The PDK used here is IHP SG13G2 with a modified .lib file: the timing, capacitance and power values were changed, while the .lef, .gds and wire RC files are unchanged. All results below are for the modified .lib, and differ from what the original PDK gives.

<file path="src/rtl/writeback_if.sv">
// rtl/writeback_if.sv - Memory-to-Writeback request bus and Writeback result bus
interface writeback_if;
    // Memory-stage result presented to Writeback
    logic        inbubble;
    logic [31:0] pc;
    logic [31:0] insn;
    logic        write_reg;
    logic [3:0]  write_num;
    logic [31:0] write_data;
    logic        cpsr_wr;
    logic [31:0] cpsr;
    logic        spsr_wr;
    logic [31:0] spsr;

    // Writeback results: register file port, status registers, redirect, trace
    logic        regfile_write_req;
    logic [3:0]  regfile_write;
    logic [31:0] regfile_write_data;
    logic [31:0] outcpsr;
    logic        spsr_write;
    logic [31:0] outspsr;
    logic        jmp;
    logic [31:0] jmppc;
    logic        outbubble;
    logic [31:0] outpc;
    logic [31:0] outinsn;
    logic [31:0] retired;

    modport master (
        output inbubble, pc, insn, write_reg, write_num, write_data,
               cpsr_wr, cpsr, spsr_wr, spsr,
        input  regfile_write_req, regfile_write, regfile_write_data, outcpsr,
               spsr_write, outspsr, jmp, jmppc, outbubble, outpc, outinsn, retired
    );

    modport slave (
        input  inbubble, pc, insn, write_reg, write_num, write_data,
               cpsr_wr, cpsr, spsr_wr, spsr,
        output regfile_write_req, regfile_write, regfile_write_data, outcpsr,
               spsr_write, outspsr, jmp, jmppc, outbubble, outpc, outinsn, retired
    );
endinterface

</file>
<file path="src/rtl/writeback.sv">
// rtl/writeback.sv - commit stage: register/CPSR/SPSR writeback, PC redirect, retire trace
module writeback #(
    parameter logic [31:0] RESET_CPSR    = 32'h000000D3,
    parameter int unsigned SQUASH_CYCLES = 2
) (
    input  logic        clk,
    input  logic        Nrst,
    writeback_if.slave  bus
);
    // Counter wide enough to hold SQUASH_CYCLES (at least one bit so 0 still builds)
    localparam int unsigned SQW = (SQUASH_CYCLES < 2) ? 1 : $clog2(SQUASH_CYCLES + 1);
    localparam logic [SQW-1:0] SQ_LOAD = SQW'(SQUASH_CYCLES);

    logic [SQW-1:0] squash_q, squash_d;
    logic           regfile_write_req_q, regfile_write_req_d;
    logic [3:0]     regfile_write_q, regfile_write_d;
    logic [31:0]    regfile_write_data_q, regfile_write_data_d;
    logic [31:0]    outcpsr_q, outcpsr_d;
    logic           spsr_write_q, spsr_write_d;
    logic [31:0]    outspsr_q, outspsr_d;
    logic           jmp_q, jmp_d;
    logic [31:0]    jmppc_q, jmppc_d;
    logic           outbubble_q, outbubble_d;
    logic [31:0]    outpc_q, outpc_d;
    logic [31:0]    outinsn_q, outinsn_d;
    logic [31:0]    retired_q, retired_d;

    logic commit;
    logic pc_write;

    // An instruction commits only when valid and no redirect shadow is active;
    // a write to r15 is a branch, never a register-file write.
    assign commit   = !bus.inbubble && (squash_q == '0);
    assign pc_write = bus.write_reg && (bus.write_num == 4'd15);

    // Next-state: strobes pulse for one cycle on commit, architectural values hold otherwise
    always_comb begin
        squash_d             = squash_q;
        regfile_write_req_d  = 1'b0;
        regfile_write_d      = regfile_write_q;
        regfile_write_data_d = regfile_write_data_q;
        outcpsr_d            = outcpsr_q;
        spsr_write_d         = 1'b0;
        outspsr_d            = outspsr_q;
        jmp_d                = 1'b0;
        jmppc_d              = jmppc_q;
        outbubble_d          = 1'b1;
        outpc_d              = outpc_q;
        outinsn_d            = outinsn_q;
        retired_d            = retired_q;

        if (squash_q != '0) begin
            squash_d = squash_q - 1'b1;
        end

        if (commit) begin
            outbubble_d = 1'b0;
            outpc_d     = bus.pc;
            outinsn_d   = bus.insn;
            retired_d   = retired_q + 32'd1;

            if (bus.write_reg && !pc_write) begin
                regfile_write_req_d  = 1'b1;
                regfile_write_d      = bus.write_num;
                regfile_write_data_d = bus.write_data;
            end

            if (pc_write) begin
                jmp_d    = 1'b1;
                jmppc_d  = {bus.write_data[31:2], 2'b00};
                squash_d = SQ_LOAD;
            end

            if (bus.cpsr_wr) begin
                outcpsr_d = bus.cpsr;
            end

            if (bus.spsr_wr) begin
                spsr_write_d = 1'b1;
                outspsr_d    = bus.spsr;
            end
        end
    end

    // State register with asynchronous reset to the power-up architectural state
    always_ff @(posedge clk or negedge Nrst) begin
        if (!Nrst) begin
            squash_q             <= '0;
            regfile_write_req_q  <= 1'b0;
            regfile_write_q      <= 4'd0;
            regfile_write_data_q <= 32'd0;
            outcpsr_q            <= RESET_CPSR;
            spsr_write_q         <= 1'b0;
            outspsr_q            <= 32'd0;
            jmp_q                <= 1'b0;
            jmppc_q              <= 32'd0;
            outbubble_q          <= 1'b1;
            outpc_q              <= 32'd0;
            outinsn_q            <= 32'd0;
            retired_q            <= 32'd0;
        end else begin
            squash_q             <= squash_d;
            regfile_write_req_q  <= regfile_write_req_d;
            regfile_write_q      <= regfile_write_d;
            regfile_write_data_q <= regfile_write_data_d;
            outcpsr_q            <= outcpsr_d;
            spsr_write_q         <= spsr_write_d;
            outspsr_q            <= outspsr_d;
            jmp_q                <= jmp_d;
            jmppc_q              <= jmppc_d;
            outbubble_q          <= outbubble_d;
            outpc_q              <= outpc_d;
            outinsn_q            <= outinsn_d;
            retired_q            <= retired_d;
        end
    end

    assign bus.regfile_write_req  = regfile_write_req_q;
    assign bus.regfile_write      = regfile_write_q;
    assign bus.regfile_write_data = regfile_write_data_q;
    assign bus.outcpsr            = outcpsr_q;
    assign bus.spsr_write         = spsr_write_q;
    assign bus.outspsr            = outspsr_q;
    assign bus.jmp                = jmp_q;
    assign bus.jmppc              = jmppc_q;
    assign bus.outbubble          = outbubble_q;
    assign bus.outpc              = outpc_q;
    assign bus.outinsn            = outinsn_q;
    assign bus.retired            = retired_q;
endmodule

</file>
<file path="src/flat_wrapper.sv">
// flat-port wrapper written by rule: the top's interface ports become plain ports
module writeback_flat 
#(
    parameter logic [31:0] RESET_CPSR    = 32'h000000D3,
    parameter int unsigned SQUASH_CYCLES = 2
)
  (clk, Nrst, bus_inbubble, bus_pc, bus_insn, bus_write_reg, bus_write_num, bus_write_data, bus_cpsr_wr, bus_cpsr, bus_spsr_wr, bus_spsr, bus_regfile_write_req, bus_regfile_write, bus_regfile_write_data, bus_outcpsr, bus_spsr_write, bus_outspsr, bus_jmp, bus_jmppc, bus_outbubble, bus_outpc, bus_outinsn, bus_retired);
  writeback_if bus_i ();
  input  logic clk;
  input  logic Nrst;
  input wire logic [$bits(bus_i.inbubble)-1:0] bus_inbubble;
  input wire logic [$bits(bus_i.pc)-1:0] bus_pc;
  input wire logic [$bits(bus_i.insn)-1:0] bus_insn;
  input wire logic [$bits(bus_i.write_reg)-1:0] bus_write_reg;
  input wire logic [$bits(bus_i.write_num)-1:0] bus_write_num;
  input wire logic [$bits(bus_i.write_data)-1:0] bus_write_data;
  input wire logic [$bits(bus_i.cpsr_wr)-1:0] bus_cpsr_wr;
  input wire logic [$bits(bus_i.cpsr)-1:0] bus_cpsr;
  input wire logic [$bits(bus_i.spsr_wr)-1:0] bus_spsr_wr;
  input wire logic [$bits(bus_i.spsr)-1:0] bus_spsr;
  output wire logic [$bits(bus_i.regfile_write_req)-1:0] bus_regfile_write_req;
  output wire logic [$bits(bus_i.regfile_write)-1:0] bus_regfile_write;
  output wire logic [$bits(bus_i.regfile_write_data)-1:0] bus_regfile_write_data;
  output wire logic [$bits(bus_i.outcpsr)-1:0] bus_outcpsr;
  output wire logic [$bits(bus_i.spsr_write)-1:0] bus_spsr_write;
  output wire logic [$bits(bus_i.outspsr)-1:0] bus_outspsr;
  output wire logic [$bits(bus_i.jmp)-1:0] bus_jmp;
  output wire logic [$bits(bus_i.jmppc)-1:0] bus_jmppc;
  output wire logic [$bits(bus_i.outbubble)-1:0] bus_outbubble;
  output wire logic [$bits(bus_i.outpc)-1:0] bus_outpc;
  output wire logic [$bits(bus_i.outinsn)-1:0] bus_outinsn;
  output wire logic [$bits(bus_i.retired)-1:0] bus_retired;
  assign bus_i.inbubble = bus_inbubble;
  assign bus_i.pc = bus_pc;
  assign bus_i.insn = bus_insn;
  assign bus_i.write_reg = bus_write_reg;
  assign bus_i.write_num = bus_write_num;
  assign bus_i.write_data = bus_write_data;
  assign bus_i.cpsr_wr = bus_cpsr_wr;
  assign bus_i.cpsr = bus_cpsr;
  assign bus_i.spsr_wr = bus_spsr_wr;
  assign bus_i.spsr = bus_spsr;
  assign bus_regfile_write_req = bus_i.regfile_write_req;
  assign bus_regfile_write = bus_i.regfile_write;
  assign bus_regfile_write_data = bus_i.regfile_write_data;
  assign bus_outcpsr = bus_i.outcpsr;
  assign bus_spsr_write = bus_i.spsr_write;
  assign bus_outspsr = bus_i.outspsr;
  assign bus_jmp = bus_i.jmp;
  assign bus_jmppc = bus_i.jmppc;
  assign bus_outbubble = bus_i.outbubble;
  assign bus_outpc = bus_i.outpc;
  assign bus_outinsn = bus_i.outinsn;
  assign bus_retired = bus_i.retired;
  writeback #(.RESET_CPSR(RESET_CPSR), .SQUASH_CYCLES(SQUASH_CYCLES)) u_core (.clk(clk), .Nrst(Nrst), .bus(bus_i));
endmodule
</file>
<file path="config.mk">
export PLATFORM = ihp-sg13g2
export DESIGN_NAME = writeback_flat
export DESIGN_NICKNAME = d
export VERILOG_FILES = /design/src/rtl/writeback_if.sv /design/src/rtl/writeback.sv /design/src/flat_wrapper.sv
export SDC_FILE = /design/constraint.sdc
export NUM_CORES = 1
export LEC_CHECK = 0
export ABC_AREA = 1
export BUFFER_PORTS_ARGS = -buffer_cell sg13g2_buf_2
export CAP_MARGIN = 0
export CORE_MARGIN = 20
export CORE_UTILIZATION = 30
export CTS_CLUSTER_DIAMETER = 100
export DETAILED_ROUTE_END_ITERATION = 10
export GPL_TIMING_DRIVEN = 0
export LIB_FILES = /design/modified/sg13g2_stdcell_typ_1p20V_25C.lib
export PLACE_DENSITY = 0.63
export REMOVE_ABC_BUFFERS = 1
export SLEW_MARGIN = 40
export SYNTH_ARGS = -nofsm -noshare
export SYNTH_HDL_FRONTEND = slang
export SYNTH_SLANG_ARGS = --single-unit
</file>
<file path="constraint.sdc">
create_clock -name clk -period 2.62 [get_ports clk]
set_clock_uncertainty 0.2 [all_clocks]
set_input_delay 0 -clock clk [delete_from_list [all_inputs] [get_ports clk]]
set_output_delay 0 -clock clk [all_outputs]
set_load 0.01 [all_outputs]
</file>
<file path="ihp-sg13g2_excerpts/config.mk">
# Excerpt of ihp-sg13g2/config.mk
# A value set with ?= is a default, which the design's own settings replace.
export DONT_USE_CELLS += \
sg13g2_lgcp_1 \
sg13g2_sighold \
sg13g2_slgcp_1 \
sg13g2_dfrbp_2
export IO_PLACER_V ?= Metal2
export IO_PLACER_H ?= Metal3
export CORE_MARGIN ?= 17.5
export PLACE_DENSITY ?= 0.65
export MIN_ROUTING_LAYER    ?= Metal2
export MAX_ROUTING_LAYER    ?= Metal5
</file>
<file path="ihp-sg13g2_excerpts/tech.lef">
# Excerpt of ihp-sg13g2/lef/sg13g2_tech.lef
LAYER Metal2
  TYPE ROUTING ;
  DIRECTION VERTICAL ;
  PITCH 0.48 ;
  WIDTH 0.20 ;
END Metal2
LAYER Metal3
  TYPE ROUTING ;
  DIRECTION HORIZONTAL ;
  PITCH 0.42 ;
  WIDTH 0.20 ;
END Metal3
LAYER Metal4
  TYPE ROUTING ;
  DIRECTION VERTICAL ;
  PITCH 0.48 ;
  WIDTH 0.20 ;
END Metal4
LAYER Metal5
  TYPE ROUTING ;
  DIRECTION HORIZONTAL ;
  PITCH 0.42 ;
  WIDTH 0.20 ;
END Metal5
# Excerpt of ihp-sg13g2/lef/sg13g2_stdcell.lef
SITE CoreSite
  CLASS CORE ;
  SIZE 0.48 BY 3.78 ;
END CoreSite
</file>
<file path="ihp-sg13g2_excerpts/setRC.tcl">
# Excerpt of ihp-sg13g2/setRC.tcl
# kohm/um and pF/um, for estimates until the routed wires are extracted.
set_layer_rc -layer Metal2 -resistance 2.53519E-03 -capacitance 1.69121E-04
set_layer_rc -layer Metal3 -resistance 1.54329E-03 -capacitance 1.82832E-04
set_layer_rc -layer Metal4 -resistance 6.31424E-04 -capacitance 1.66454E-04
set_layer_rc -layer Metal5 -resistance 6.84051E-04 -capacitance 8.57431E-05
set_wire_rc -signal -resistance 2.07259E-03 -capacitance 1.73072E-04
set_wire_rc -clock -resistance 2.48603E-03 -capacitance 1.44812E-04
</file>
<file path="ihp-sg13g2_excerpts/modified/cells.lib">
/* modified .lib (not the original values) */
/* Excerpt of the modified library that the flow read. Cells: for some kinds of gate, the type with
   the most total area after synthesis of the first run. It also covers part of the worst setup path
   after synthesis of the first run. Some of that path's arcs have their delay table, with only the
   index points near the path's slews and loads. Where several tables fit an arc's edges, the
   slowest sets its delay; tables that set no delay on this path are left out. Further tables are
   examples, with their first few index points only. Other cells, attributes and tables are omitted.
   */
/* /design/modified/sg13g2_stdcell_typ_1p20V_25C.lib (modified) */
library (sg13g2_stdcell_typ_1p20V_25C) {
  delay_model : table_lookup;
  capacitive_load_unit (1,pf);
  leakage_power_unit : "1pW";
  time_unit : "1ns";
  voltage_unit : "1V";
  input_threshold_pct_fall : 50;
  input_threshold_pct_rise : 50;
  nom_voltage : 1.2;
  output_threshold_pct_fall : 50;
  output_threshold_pct_rise : 50;
  slew_lower_threshold_pct_fall : 20;
  slew_lower_threshold_pct_rise : 20;
  slew_upper_threshold_pct_fall : 80;
  slew_upper_threshold_pct_rise : 80;
  power_lut_template (POWER_7x7ds1) {
    variable_1 : input_transition_time;
    variable_2 : total_output_net_capacitance;
  }
  lu_table_template (TIMING_DELAY_7x7ds1) {
    variable_1 : input_net_transition;
    variable_2 : total_output_net_capacitance;
  }
  power_lut_template (passive_POWER_7x1ds1) {
    variable_1 : input_transition_time;
  }
  cell (sg13g2_a21o_1) {
    area : 12.7008;
    cell_leakage_power : 98.1435;
    pin (X) {
      direction : "output";
      function : "((A1*A2)+B1)";
      timing () {
        related_pin : "A1";
        timing_sense : positive_unate;
        timing_type : combinational;
        cell_rise (TIMING_DELAY_7x7ds1) {
          index_1 ("0.0186, 0.0966");
          index_2 ("0.001, 0.0234");
          values ( \
            "0.0936917, 0.175694", \
            "0.135306, 0.217452" \
          );
        }
      }
    }
    pin (A1) {
      direction : "input";
      capacitance : 0.00250017;
    }
    pin (A2) {
      direction : "input";
      capacitance : 0.00258275;
    }
    pin (B1) {
      direction : "input";
      capacitance : 0.0024211;
    }
  }
  cell (sg13g2_and2_1) {
    area : 9.072;
    cell_leakage_power : 96.327;
    pin (X) {
      direction : "output";
      function : "(A*B)";
      timing () {
        related_pin : "A";
        timing_sense : positive_unate;
        timing_type : combinational;
        cell_rise (TIMING_DELAY_7x7ds1) {
          index_1 ("0.0186, 0.0966, 0.174");
          index_2 ("0.001, 0.0234, 0.039");
          values ( \
            "0.0656345, 0.133731, 0.176997", \
            "0.0975023, 0.166563, 0.209753", \
            "0.118415, 0.188293, 0.231708" \
          );
        }
      }
    }
    pin (A) {
      direction : "input";
      capacitance : 0.00211032;
    }
    pin (B) {
      direction : "input";
      capacitance : 0.00210498;
    }
  }
  cell (sg13g2_buf_1) {
    area : 7.2576;
    cell_leakage_power : 92.6663;
    pin (X) {
      direction : "output";
      function : "A";
      timing () {
        related_pin : "A";
        timing_sense : positive_unate;
        timing_type : combinational;
        cell_rise (TIMING_DELAY_7x7ds1) {
          index_1 ("0.0186, 0.0966");
          index_2 ("0.001, 0.0234, 0.039");
          values ( \
            "0.0382697, 0.0887925, 0.122346", \
            "0.0638902, 0.114906, 0.148514" \
          );
        }
      }
    }
    pin (A) {
      direction : "input";
      capacitance : 0.00219549;
    }
  }
  cell (sg13g2_dfrbpq_1) {
    area : 48.9888;
    cell_leakage_power : 296.099;
    pin (Q) {
      direction : "output";
      function : "IQ";
      timing () {
        related_pin : "CLK";
        timing_sense : non_unate;
        timing_type : rising_edge;
        cell_rise (TIMING_DELAY_7x7ds1) {
          index_1 ("0.0186, 0.0966, 0.174");
          index_2 ("0.0234, 0.039");
          values ( \
            "0.225987, 0.270169", \
            "0.264896, 0.309197", \
            "0.290955, 0.335244" \
          );
        }
      }
    }
    pin (CLK) {
      direction : "input";
      capacitance : 0.00293586;
      internal_power () {
        rise_power (passive_POWER_7x1ds1) {
          index_1 ("0.0186, 0.0966");
          values ( \
            "0.00651761, 0.00628969" \
          );
        }
      }
    }
    pin (D) {
      direction : "input";
      capacitance : 0.0015048;
    }
    pin (RESET_B) {
      direction : "input";
      capacitance : 0.00539186;
    }
    ff (IQ,IQN) {
      clear : "RESET_B'";
      clocked_on : "CLK";
      next_state : "D";
    }
  }
  cell (sg13g2_inv_1) {
    area : 5.4432;
    cell_leakage_power : 32.1316;
    pin (Y) {
      direction : "output";
      function : "!(A)";
      timing () {
        related_pin : "A";
        timing_sense : negative_unate;
        timing_type : combinational;
        cell_rise (TIMING_DELAY_7x7ds1) {
          index_1 ("0.0186, 0.0966, 0.174, 0.3294");
          index_2 ("0.001, 0.0234");
          values ( \
            "0.0234438, 0.0967825", \
            "0.0454101, 0.145212", \
            "0.0563836, 0.183574", \
            "0.070053, 0.242919" \
          );
        }
        cell_fall (TIMING_DELAY_7x7ds1) {
          index_1 ("0.0186, 0.0966");
          index_2 ("0.001, 0.0234, 0.039");
          values ( \
            "0.0226675, 0.0822489, 0.121533", \
            "0.04524, 0.134349, 0.177249" \
          );
        }
      }
    }
    pin (A) {
      direction : "input";
      capacitance : 0.00332624;
    }
  }
  cell (sg13g2_mux2_1) {
    area : 18.144;
    cell_leakage_power : 120.706;
    pin (X) {
      direction : "output";
      function : "(!S*A0)+(S*A1)";
      timing () {
        related_pin : "A0";
        timing_sense : positive_unate;
        timing_type : combinational;
        cell_rise (TIMING_DELAY_7x7ds1) {
          index_1 ("0.0186, 0.0966, 0.174");
          index_2 ("0.001, 0.0234, 0.039");
          values ( \
            "0.068431, 0.1296, 0.168049", \
            "0.0991918, 0.160649, 0.199182", \
            "0.120124, 0.182355, 0.221012" \
          );
        }
      }
      internal_power () {
        related_pin : "S";
        rise_power (POWER_7x7ds1) {
          index_1 ("0.0186, 0.0966");
          index_2 ("0.001, 0.0234, 0.039");
          values ( \
            "0.00689835, 0.0071876, 0.0072085", \
            "0.00682893, 0.00710351, 0.0071479" \
          );
        }
      }
    }
    pin (A0) {
      direction : "input";
      capacitance : 0.00294738;
    }
    pin (A1) {
      direction : "input";
      capacitance : 0.00305769;
    }
    pin (S) {
      direction : "input";
      capacitance : 0.00535333;
    }
  }
  cell (sg13g2_nand2_1) {
    area : 7.2576;
    cell_leakage_power : 42.2477;
    pin (Y) {
      direction : "output";
      function : "!(A*B)";
      internal_power () {
        related_pin : "B";
        rise_power (POWER_7x7ds1) {
          index_1 ("0.0186, 0.0966");
          index_2 ("0.001, 0.0234");
          values ( \
            "0.00151534, 0.00162995", \
            "0.00139683, 0.0015242" \
          );
        }
      }
    }
    pin (A) {
      direction : "input";
      capacitance : 0.00274163;
    }
    pin (B) {
      direction : "input";
      capacitance : 0.00282921;
    }
  }
  cell (sg13g2_nand4_1) {
    area : 10.8864;
    pin (Y) {
      direction : "output";
      function : "!(A*B*C*D)";
      timing () {
        related_pin : "A";
        timing_sense : negative_unate;
        timing_type : combinational;
        cell_fall (TIMING_DELAY_7x7ds1) {
          index_1 ("0.0186, 0.0966, 0.174");
          index_2 ("0.001, 0.0234");
          values ( \
            "0.0497137, 0.205503", \
            "0.0724569, 0.234466", \
            "0.0884816, 0.263388" \
          );
        }
      }
    }
    pin (A) {
      direction : "input";
      capacitance : 0.00272748;
    }
    pin (B) {
      direction : "input";
      capacitance : 0.00285982;
    }
    pin (C) {
      direction : "input";
      capacitance : 0.00287762;
    }
    pin (D) {
      direction : "input";
      capacitance : 0.00284937;
    }
  }
  cell (sg13g2_nor2_1) {
    area : 7.2576;
    cell_leakage_power : 72.9727;
    pin (Y) {
      direction : "output";
      function : "!(A+B)";
    }
    pin (A) {
      direction : "input";
      capacitance : 0.00276702;
    }
    pin (B) {
      direction : "input";
      capacitance : 0.00265634;
    }
  }
  cell (sg13g2_nor2_2) {
    area : 10.8864;
    pin (Y) {
      direction : "output";
      function : "!(A+B)";
      timing () {
        related_pin : "B";
        timing_sense : negative_unate;
        timing_type : combinational;
        cell_rise (TIMING_DELAY_7x7ds1) {
          index_1 ("0.0966, 0.174, 0.3294");
          index_2 ("0.001, 0.0234, 0.039");
          values ( \
            "0.0680921, 0.175879, 0.237501", \
            "0.0820327, 0.213329, 0.280401", \
            "0.101366, 0.270596, 0.352027" \
          );
        }
      }
    }
    pin (A) {
      direction : "input";
      capacitance : 0.00528102;
    }
    pin (B) {
      direction : "input";
      capacitance : 0.00509993;
    }
  }
  cell (sg13g2_nor2b_2) {
    area : 12.7008;
    pin (Y) {
      direction : "output";
      function : "!(A+!B_N)";
      timing () {
        related_pin : "A";
        timing_sense : negative_unate;
        timing_type : combinational;
        cell_rise (TIMING_DELAY_7x7ds1) {
          index_1 ("0.0966, 0.174, 0.3294");
          index_2 ("0.001, 0.0468, 0.078");
          values ( \
            "0.067723, 0.266961, 0.386175", \
            "0.0814482, 0.311285, 0.4322", \
            "0.10052, 0.387636, 0.52118" \
          );
        }
      }
    }
    pin (A) {
      direction : "input";
      capacitance : 0.0051612;
    }
    pin (B_N) {
      direction : "input";
      capacitance : 0.00243923;
    }
  }
  cell (sg13g2_o21ai_1) {
    area : 9.072;
    cell_leakage_power : 117.775;
    pin (Y) {
      direction : "output";
      function : "!((A1+A2)*B1)";
      timing () {
        related_pin : "A1";
        timing_sense : negative_unate;
        timing_type : combinational;
        cell_rise (TIMING_DELAY_7x7ds1) {
          index_1 ("0.0186, 0.0966, 0.174");
          index_2 ("0.001, 0.0234, 0.039");
          values ( \
            "0.0695152, 0.232572, 0.344223", \
            "0.0991622, 0.266273, 0.378219", \
            "0.118439, 0.295116, 0.407471" \
          );
        }
      }
    }
    pin (A1) {
      direction : "input";
      capacitance : 0.00286582;
    }
    pin (A2) {
      direction : "input";
      capacitance : 0.00283951;
    }
    pin (B1) {
      direction : "input";
      capacitance : 0.00272819;
    }
  }
  cell (sg13g2_tielo) {
    area : 7.2576;
    cell_leakage_power : 41.6506;
    pin (L_LO) {
      direction : "output";
      function : "0";
    }
  }
  cell (sg13g2_xnor2_1) {
    area : 14.5152;
    cell_leakage_power : 109.07;
    pin (Y) {
      direction : "output";
      function : "!(A^B)";
      timing () {
        related_pin : "B";
        timing_sense : positive_unate;
        timing_type : combinational;
        when : "A";
        cell_rise (TIMING_DELAY_7x7ds1) {
          index_1 ("0.0966, 0.174");
          index_2 ("0.001, 0.0234");
          values ( \
            "0.101334, 0.170349", \
            "0.122896, 0.192813" \
          );
        }
      }
    }
    pin (A) {
      direction : "input";
      capacitance : 0.00697102;
    }
    pin (B) {
      direction : "input";
      capacitance : 0.0063095;
    }
  }
}
</file>
The following results are with the modified .lib, not the original.
# Cells and area after synthesis of the first run, for the excerpt's cell types
# synth_cells_by_type
lib_cell	count	area_um2
dfrbpq_1	232	11365.4
mux2_1	129	2340.6
nand2_1	92	667.7
o21ai_1	71	644.1
inv_1	84	457.2
buf_1	30	217.7
xnor2_1	11	159.7
nand4_1	10	108.9
nor2_1	10	72.6
nor2_2	2	21.8
a21o_1	1	12.7
nor2b_2	1	12.7
and2_1	1	9.1
tielo	1	7.3
other types (10)	33	372.0
total	708	16469.3

# Cell delays on the worst setup path before layout of the first run
# No wires, ideal clock.
# synth_launch
path_type	flip-flop to flip-flop
launch_clock_arrival_ns	0.0000
# synth_path_arcs
lib_cell	arc	edges	input_slew_ns	fanout	output_load_pF	cell_delay_ns
dfrbpq_1	CLK -> Q	rise -> rise	0.0000	5	0.0259	0.2237
nand3_1	B -> Y	rise -> fall	0.1153	2	0.0061	0.1015
inv_1	A -> Y	fall -> rise	0.0730	1	0.0030	0.0469
nand4_1	C -> Y	rise -> fall	0.0361	4	0.0147	0.1693
inv_1	A -> Y	fall -> rise	0.1722	1	0.0028	0.0660
nand4_1	A -> Y	rise -> fall	0.0536	4	0.0171	0.1739
nor2_2	B -> Y	fall -> rise	0.1938	4	0.0146	0.1671
nand4_1	A -> Y	rise -> fall	0.1401	3	0.0138	0.1784
nor2_2	B -> Y	fall -> rise	0.1702	4	0.0153	0.1642
nand4_1	A -> Y	rise -> fall	0.1378	3	0.0139	0.1785
nor2b_2	A -> Y	fall -> rise	0.1709	5	0.0176	0.1636
xnor2_1	B -> Y	rise -> rise	0.1464	1	0.0034	0.1226
inv_1	A -> Y	rise -> fall	0.0800	1	0.0015	0.0424
# synth_path_end
arrival_time_ns	1.7982
t_required_ns	2.2974
path_slack_ns	0.4992

The following results are with the modified .lib, not the original.
==> summary.txt, run 1 <==
STA
  – Peak Freq: 433.0 MHz
  – Post-layout min period: 2.309 ns
  – Final TNS setup: 0 ns
  – Rel. slew slack: 83.11%
  – Final setup vio count: 0
  – RSZ-0062 raised after global routing: false
  – Worst-Margin Slew: 0.4236 ns
  – Final Hold Vio Count: 0
  – Pins over their fanout limit: 0
  – Max-slew violations: 0
  – Final period util: 88.14%

Cells and area
  – Fin nets: 1563
  – N_diodes: 0
  – Synth-to-layout area growth: 52.95%
  – Layout cell share with drive strength beyond 1: 32.21%
  – Final core utilization: 46.73%

Power
  – Pint: 4711 uW
  – Combinational Power Share: 15.2%
  – Pwr dens: 258.3 mW/mm^2
  – Switch Pwr: 1794 uW
  – Sw Ratio: 27.57%
  – Register share of total power: 51.0%
  – Clock power share: 33.8%
  – VDD IR max: 0.006350 V
  – Lkg Pwr: 1.469 uW

Route
  – Post-route DRC violation count: 0
  – DRT Wirelength: 46410 um
  – 1st-iter DRT viols: 369
  – Routed length on Metal4: 925 um
  – Drt first pass iters: 4
  – Final ANT Viol Nets: 0
  – Avg Vias per Cell: 5.463
  – DR vias: 7616
  – Wire length on Metal2: 24990 um
  – WL/cell: 33.29 um
  – Wire length on Metal3: 20390 um

Synth
  – Number of synthesis warnings: 1
  – Mapped Area: 0.01647 sq mm
  – Count leader, synth: dfrbpq_1
  – Top cell type by total area after synthesis: dfrbpq_1
  – Sequential element share of the synthesized area: 69.01%
  – Yosys top cell area share: 69.01%
  – Yosys cell types: 24
  – Post-Syn Instances: 708
  – Largest cells by area after synthesis: dfrbpq_1, mux2_1, nand2_1, o21ai_1, inv_1
  – Ys flop type: dfrbpq_1
  – Synth top cells by count: dfrbpq_1, mux2_1, nand2_1
  – Seq cells post-synth: 232
  – Syn_area_per_cell: 23.26 sq um

Global routing
  – Total grt overflow: 0
  – First-pass GRT wire length: 67300 um
  – GRT Total Usage: 7.904%
  – Antenna violations before repair: 0
  – Vias in the first global route: 8230
  – Largest net degree at the start of global routing: 9

Clock network
  – Max H-tree Level: 3
  – Max clock buf depth: 3
  – TritonCTS clock tree: done
  – CTS clk-pin slew, worst paths: 0.02 ns
  – Num CTS Buffers: 38
  – Worst-skew pair later-pin latency: 0.21 ns
  – Root Buffer: buf_8
  – CTS sink count: 232

Worst setup path
  – Delay-heaviest family, CP: simple AND/OR/NAND/NOR gates
  – CP Cell Sequence: inv_2 > nand3_1 > buf_1 > buf_1 > inv_4 > nand4_1 > inv_1 > nand4_1 > buf_2 > buf_1 > inv_1 > nand4_1 > nor2b_1 > nand4_1 > nor2b_1 > nand4_1 > nand2_1 > nand2_1
  – CP Max Fanout: 7
  – Buf/Inv on CP: 8
  – Worst path required time: 2.51 ns
  – CP max stage cell: nand4_1
  – Crit path largest cell delay: 0.20 ns
  – Worst Setup End Kind: flop
  – Setup crit start kind: flop
  – Crit path DAT: 2.20 ns
  – WS Path Type: flop to flop
  – Most frequent CP cell: nand4_1

Floorplan
  – Initial core utilization: 30.56%
  – FP Rows: 61
  – Die Area: 0.07524 sq mm
  – IO Pins: 402
  – Core ar.: 0.05390 sq mm
  – Num tapcells: 0
  – Die H: 274.3 um
  – Die Width: 274.3 um

Flow run
  – Max cap viols: 0

Placement
  – Final GP Congestion: 0.6143
  – IO buf count: 399
  – Hpwl dp: 34170 um

Worst hold path
  – Worst hold path type: primary input to flop

Status
  – Run status: completed
[power groups by stage]
stage / sequential, uW / combinational (uW) / clock, uW
after floorplan: 3400 / 284 / 0
after CTS: 3320 / 984 / 2230
after detailed placement: 3320 / 869 / 0
after global placement: 3330 / 871 / 0
after global routing: 3350 / 1080 / 2360
final: 3320 / 987 / 2200
[cells by family (layout without fill, tap and decap cells)]
logic type	after synthesis	after routing	synth area share (%)
flops	232	232	69.01
simple gates	133	133	6.412
mux	129	129	14.21
buf+inv	118	803	4.341
compound gates	73	73	4.043
xor+xnor	22	22	1.939
other cells	1	2	0.04407
[layout by cell type (no fill, tap or decap), drive strengths merged, types with 6 or more instances in the layout]
master       netlist  routed
nor2b              6       6
mux2             129     129
o21ai             71      71
xor2              11      11
dlygate4sd3        0     182
nor2              12      12
nand4             10      10
xnor2             11      11
nand2             92      92
nand3              8       8
inv               87      87
dfrbpq           232     232
buf               31     534
[per-stage QoR]
step / cell area [sq um] / hold WS, ns / setup WS [ns] / power [uW] / instances
2_1_floorplan: 16240 / -0.1156 / -1.490 / 3679 / 678
3_3_place_gp: 19860 / -0.06089 / -3.384 / 4205 / 1077
3_5_place_dp: 20500 / -0.06058 / -0.2329 / 4191 / 1164
4_1_cts: 25120 / 0.001128 / 0.07183 / 6535 / 1388
5_1_grt: 25190 / 0.002310 / 0.04825 / 6794 / 1394
6_report: 25190 / 0.03558 / 0.3107 / 6507 / 1394
[layer usage]
metal   GRT usage [%]  part of all wire (%)  vias to the layer above
Metal2          19.66                    54                     3629
Metal4        0.05678                   2.0                        2
Metal3          12.63                    44                      114
Metal1              -                     -                     3871
Metal5              0                  0.22                        -
[repair_timing]
action	CTS	global route
setup buffers	3	4
hold buffers	180	2
resized for setup	0	1
endpoints found under the setup margin	5	9
pin swaps	2	2
hold endpoints to repair	196	2
[path summary, 6_finish.rpt]
kind | startpoint | to | slack [ns] | cells after the start
setup / recovery | u_core.squash_q[1] | u_core.bus.retired[29] | 0.31 | 18
hold / removal | bus_cpsr[12] | u_core.bus.outcpsr[12] | 0.04 | 3
setup reg to reg | u_core.squash_q[1] | u_core.bus.retired[29] | 0.31 | 18
hold reg to reg | u_core.bus.regfile_write_data[29] | u_core.bus.regfile_write_data[29] | 0.08 | 2
max in group asynchronous | Nrst | u_core.bus.outbubble | 1.65 | 6
min in group asynchronous | Nrst | u_core.bus.outinsn[25] | 0.09 | 3
[sequential cells by signal, indices dropped and copies added (netlist names)]
| signal | count |
|---|---|
| u_core.bus.outbubble | 1 |
| u_core.bus.spsr_write | 1 |
| u_core.bus.regfile_write | 4 |
| u_core.bus.regfile_write_req | 1 |
| u_core.bus.jmppc | 30 |
| u_core.bus.outpc | 32 |
| u_core.bus.outspsr | 32 |
| u_core.bus.outinsn | 32 |
| u_core.bus.retired | 32 |
| u_core.bus.regfile_write_data | 32 |
| u_core.bus.jmp | 1 |
| u_core.squash_q | 2 |
| u_core.bus.outcpsr | 32 |
[layout make-up]
class,count,area (sq um)
clock buffer,41,1664
fill,2937,28710
inverter,87,482.6
multi-input combinational,357,4385
sequential,232,11370
tie,2,14.52
timing repair buffer,675,7278
[worst min-delay path, cell delays in order]
cell	delay, ns
dlygate4sd3_1	0.26
buf_2	0.05
mux2_1	0.07
Note: power is estimated with default switching activity, not from simulation.
==> run 2: changes to the inputs <==
Settings changed: CORE_UTILIZATION 30 to 49, PLACE_DENSITY 0.63 to 0.91, SLEW_MARGIN 40 to 20.
Clock period 2.62 ns to 2.9 ns, I/O delays scaled along.
The following results are with the modified .lib, not the original.
==> summary.txt, run 2 (synthesis gave the netlist of run 1 again) <==
Route
  – Drt first pass iters: 5
  – Wire length on Metal2: 27190 um
  – Routed length on Metal4: 3345 um
  – Avg Vias per Cell: 6.207
  – DR vias: 8591
  – WL/cell: 40.08 um
  – Post-route DRC violation count: 0
  – 1st-iter DRT viols: 600
  – DRT Wirelength: 55460 um
  – Wire length on Metal3: 24890 um
  – Final ANT Viol Nets: 0

Power
  – Lkg Pwr: 0.5536 uW
  – Pwr dens: 240.0 mW/mm^2
  – VDD IR max: 0.004851 V
  – Final total power: 6006 uW

Placement
  – IO buf count: 399
  – Final GP Congestion: 0.6623
  – Placement Cell Area: 0.02048 sq mm
  – Worst slack, placed: 0.04204 ns
  – Hpwl dp: 33500 um

Worst setup path
  – Delay-heaviest family, CP: simple AND/OR/NAND/NOR gates
  – CP max stage cell: dfrbpq_1
  – WS Path Type: flop to flop
  – Most frequent CP cell: nand4_1
  – Setup crit start kind: flop
  – Buf/Inv on CP: 6
  – Worst Setup End Kind: flop
  – Crit path DAT: 2.59 ns
  – CP Cell Sequence: inv_2 > nand3_1 > buf_1 > buf_1 > inv_4 > nand4_1 > inv_1 > nand4_1 > inv_1 > nand4_1 > nor2b_1 > nand4_1 > nor2b_1 > nand4_1 > nand2_1 > nand2_1
  – CP Max Fanout: 8
  – Crit path largest cell delay: 0.21 ns
  – Worst path required time: 2.79 ns

Global routing
  – GRT Total Usage: 14.28%
  – Total grt overflow: 0
  – Antenna violations before repair: 0
  – Largest net degree at the start of global routing: 9
  – First-pass GRT wire length: 79260 um
  – Vias in the first global route: 8778

Worst hold path
  – Worst hold path type: primary input to flop

Floorplan
  – Core ar.: 0.03249 sq mm
  – Num tapcells: 0
  – Die Width: 223.3 um
  – Die Area: 0.04988 sq mm
  – IO Pins: 402
  – Initial core utilization: 50.69%
  – FP Rows: 47
  – Die H: 223.3 um

Cells and area
  – Fin nets: 1553
  – Most common cell after layout, fill and taps aside: buf_2
  – Design area: 0.02503 sq mm
  – N_diodes: 0
  – Final core utilization: 77.04%
  – Synth-to-layout area growth: 51.99%
  – Commonest non-fill, non-tap cells in the layout: buf_2, dfrbpq_1, dlygate4sd3_1, mux2_1, nand2_1
  – Layout cell share with drive strength beyond 1: 32.37%

STA
  – Peak Freq: 369.4 MHz
  – Pins over their fanout limit: 0
  – Final period util: 93.35%
  – Final setup vio count: 0
  – Worst-Margin Slew: 0.5568 ns
  – Rel. slew slack: 77.79%
  – Final setup margin: 0.1927 ns
  – Post-layout min period: 2.707 ns
  – Final Hold Vio Count: 0
  – Max-slew violations: 0
  – Final TNS setup: 0 ns

Clock network
  – PostCTS Resize Cnt: 0
  – Root Buffer: buf_8
  – CTS sink count: 232
  – CTS clk-pin slew, worst paths: 0.02 ns
  – Max H-tree Level: 3
  – Num CTS Buffers: 38
  – Max clock buf depth: 3
  – TritonCTS clock tree: done
  – Worst-skew pair later-pin latency: 0.21 ns

Status
  – Run status: completed

Flow run
  – Max cap viols: 0
## run 2: final timing paths
path	from	end	slack (ns)	cells past startpoint
max in group asynchronous	Nrst	u_core.bus.outinsn[30]	1.68	6
worst max-delay path	u_core.squash_q[1]	u_core.bus.retired[29]	0.19	16
worst max register to register	u_core.squash_q[1]	u_core.bus.retired[29]	0.19	16
worst min register to register	u_core.bus.regfile_write_data[21]	u_core.bus.regfile_write_data[21]	0.09	2
min in group asynchronous	Nrst	u_core.bus.retired[5]	0.21	3
worst min-delay path	bus_cpsr[7]	u_core.bus.outcpsr[7]	0.03	3
## run 2: final cells by class
type	count	area (sq um)
Clock buffer	41	1664
Fill cell	979	7459
Inverter	87	482.6
Multi-Input combinational cell	357	4382
Sequential cell	232	11370
Tie cell	2	14.52
Timing Repair Buffer	665	7123
## run 2: through the flow
| step | hold WS, ns | instances |
|---|---|---|
| after floorplan | -0.1156 | 678 |
| after global placement | -0.06136 | 1077 |
| after detailed placement | -0.06722 | 1162 |
| after CTS | 0.009265 | 1377 |
| after global routing | 0.02328 | 1384 |
| final | 0.03113 | 1384 |
## run 2: repair_timing
action                     CTS  global route
gates cloned                 0             0
setup endpoints to repair    1             6
hold buffers               173             0
hold endpoints to repair   200             0
pin swaps                    3             4
setup buffers                1             7
## run 2: tightest hold or removal path: stages
cell and delay (ns):
dlygate4sd3_1 0.26, buf_2 0.05, o21ai_1 0.08
## run 2: where the power goes
group | total (uW) | switching, uW | internal (uW)
registers | 3040 | 194 | 2840
clock network | 2010 | 980 | 1030
logic | 962 | 581 | 381
total | 6010 | 1750 | 4250
## run 2: layer usage
metal | share of wire [%] | track usage [%]
Metal5 | 0.070 | 0.04120
Metal4 | 6.0 | 1.036
Metal3 | 45 | 22.17
Metal2 | 49 | 35.41
==> run 3: changes to the inputs <==
Settings changed: MAX_ROUTING_LAYER set to Metal4.
The following results are with the modified .lib, not the original.
==> summary.txt, run 3 (synthesis gave the netlist of run 1 again) <==
Status
  – Run status: completed

Floorplan
  – IO Pins: 402
  – Initial core utilization: 50.69%
  – FP Rows: 47
  – Die H: 223.3 um
  – Num tapcells: 0
  – Die Width: 223.3 um
  – Die Area: 0.04988 sq mm
  – Core ar.: 0.03249 sq mm

Global routing
  – Total grt overflow: 0
  – Largest net degree at the start of global routing: 9
  – Vias in the first global route: 8851
  – GRT Total Usage: 19.79%
  – First-pass GRT wire length: 79820 um
  – Antenna violations before repair: 0

Worst setup path
  – Buf/Inv on CP: 6
  – Delay-heaviest family, CP: simple AND/OR/NAND/NOR gates
  – CP Cell Sequence: inv_2 > nand3_1 > buf_1 > buf_1 > inv_4 > nand4_1 > inv_1 > nand4_1 > inv_1 > nand4_1 > nor2b_1 > nand4_1 > nor2b_1 > nand4_1 > nand2_1 > nand2_1
  – Worst path required time: 2.78 ns
  – Crit path DAT: 2.60 ns
  – Setup crit start kind: flop
  – Crit path largest cell delay: 0.21 ns
  – CP Max Fanout: 8
  – CP max stage cell: nand4_1
  – Most frequent CP cell: nand4_1
  – WS Path Type: flop to flop
  – Worst Setup End Kind: flop

Power
  – Lkg Pwr: 0.5533 uW
  – Final total power: 6010 uW
  – Pint: 4252 uW
  – Switch Pwr: 1758 uW
  – Sw Ratio: 29.25%
  – Clock power share: 33.5%
  – Pwr dens: 240.1 mW/mm^2
  – Combinational Power Share: 16.0%
  – VDD IR max: 0.004839 V
  – Register share of total power: 50.5%

Route
  – 1st-iter DRT viols: 673
  – DR vias: 8661
  – WL/cell: 40.15 um
  – Drt first pass iters: 5
  – Post-route DRC violation count: 0
  – Final ANT Viol Nets: 0
  – Avg Vias per Cell: 6.262
  – DRT Wirelength: 55530 um

Cells and area
  – Layout cell share with drive strength beyond 1: 32.47%
  – Most common cell after layout, fill and taps aside: buf_2
  – Commonest non-fill, non-tap cells in the layout: buf_2, dfrbpq_1, dlygate4sd3_1, mux2_1, nand2_1
  – Final core utilization: 77.03%
  – Synth-to-layout area growth: 51.96%
  – N_diodes: 0
  – Fin nets: 1552

Clock network
  – Max clock buf depth: 3
  – PostCTS Resize Cnt: 0
  – TritonCTS clock tree: done
  – Worst-skew pair later-pin latency: 0.21 ns
  – Max H-tree Level: 3
  – Num CTS Buffers: 38
  – CTS sink count: 232
  – CTS clk-pin slew, worst paths: 0.02 ns
  – Root Buffer: buf_8

STA
  – Final Hold Vio Count: 0
  – Max-slew violations: 0
  – Post-layout min period: 2.711 ns
  – Worst hold margin: 0.02985 ns
  – Peak Freq: 368.9 MHz
  – Final TNS setup: 0 ns
  – Rel. slew slack: 78.27%
  – Final setup vio count: 0
  – Pins over their fanout limit: 0
  – Final period util: 93.49%
  – Worst-Margin Slew: 0.5448 ns

Placement
  – Hpwl dp: 33500 um
  – IO buf count: 399
  – Final GP Congestion: 0.8370

Worst hold path
  – Worst hold path type: primary input to flop

Flow run
  – Max cap viols: 0
run 3: changes by cell type in the layout (fill, tap and decap cells not counted):
cell / change
buf_1: -2
buf_2: +1
run 3: what timing repair did:
| action | 4_1_cts | 5_1_grt |
|---|---|---|
| hold endpoints to repair | 200 | 0 |
| endpoints found under the setup margin | 1 | 6 |
| cloned | 0 | 0 |
| hold buffers | 173 | 0 |
| setup buffers | 1 | 6 |
| pin swaps | 3 | 4 |
run 3: per-layer routing:
metal,routed length [um],part of all wire (%),GRT usage (%),up-vias
Metal5,0,0,-,-
Metal3,25070,45,22.24,442
Metal1,-,-,-,3857
Metal2,26930,48,35.35,4362
Metal4,3532,6.4,1.071,0
run 3: layout make-up:
cell class	instances	area, sq um
Clock buffer	41	1664
Inverter	87	482.6
Timing Repair Buffer	664	7118
Multi-Input combinational cell	357	4382
Fill cell	981	7464
Sequential cell	232	11370
Tie cell	2	14.52
run 3: worst min-delay path: stages:
cell	delay (ns)
dlygate4sd3_1	0.26
buf_2	0.05
o21ai_1	0.07
run 3: stage by stage:
stage	instances	worst slack, ns	cell area (sq um)
after global routing	1383	-0.04960	25030
after detailed placement	1162	0.04204	20480
after CTS	1377	0.03778	24980
after global placement	1077	-2.394	19860
final	1383	0.1889	25030
after floorplan	678	-1.210	16240
run 3: worst paths after layout:
check                      slack, ns                                end  cells after the start                         startpoint
min in group asynchronous       0.20              u_core.bus.retired[5]                      3                               Nrst
hold / removal                  0.03              u_core.bus.outcpsr[7]                      3                        bus_cpsr[7]
hold reg to reg                 0.09  u_core.bus.regfile_write_data[21]                      2  u_core.bus.regfile_write_data[21]
setup reg to reg                0.19             u_core.bus.retired[29]                     16                 u_core.squash_q[1]
max in group asynchronous       1.69             u_core.bus.outinsn[25]                      6                               Nrst
setup / recovery                0.19             u_core.bus.retired[29]                     16                 u_core.squash_q[1]
run 3: power groups by stage:
stage	Clock (uW)	Combinational, uW	Sequential, uW
after floorplan	0	256	3070
after global placement	0	763	3010
after detailed placement	0	785	3010
after CTS	1960	897	3010
after global routing	2120	1030	3060
final	2010	962	3040
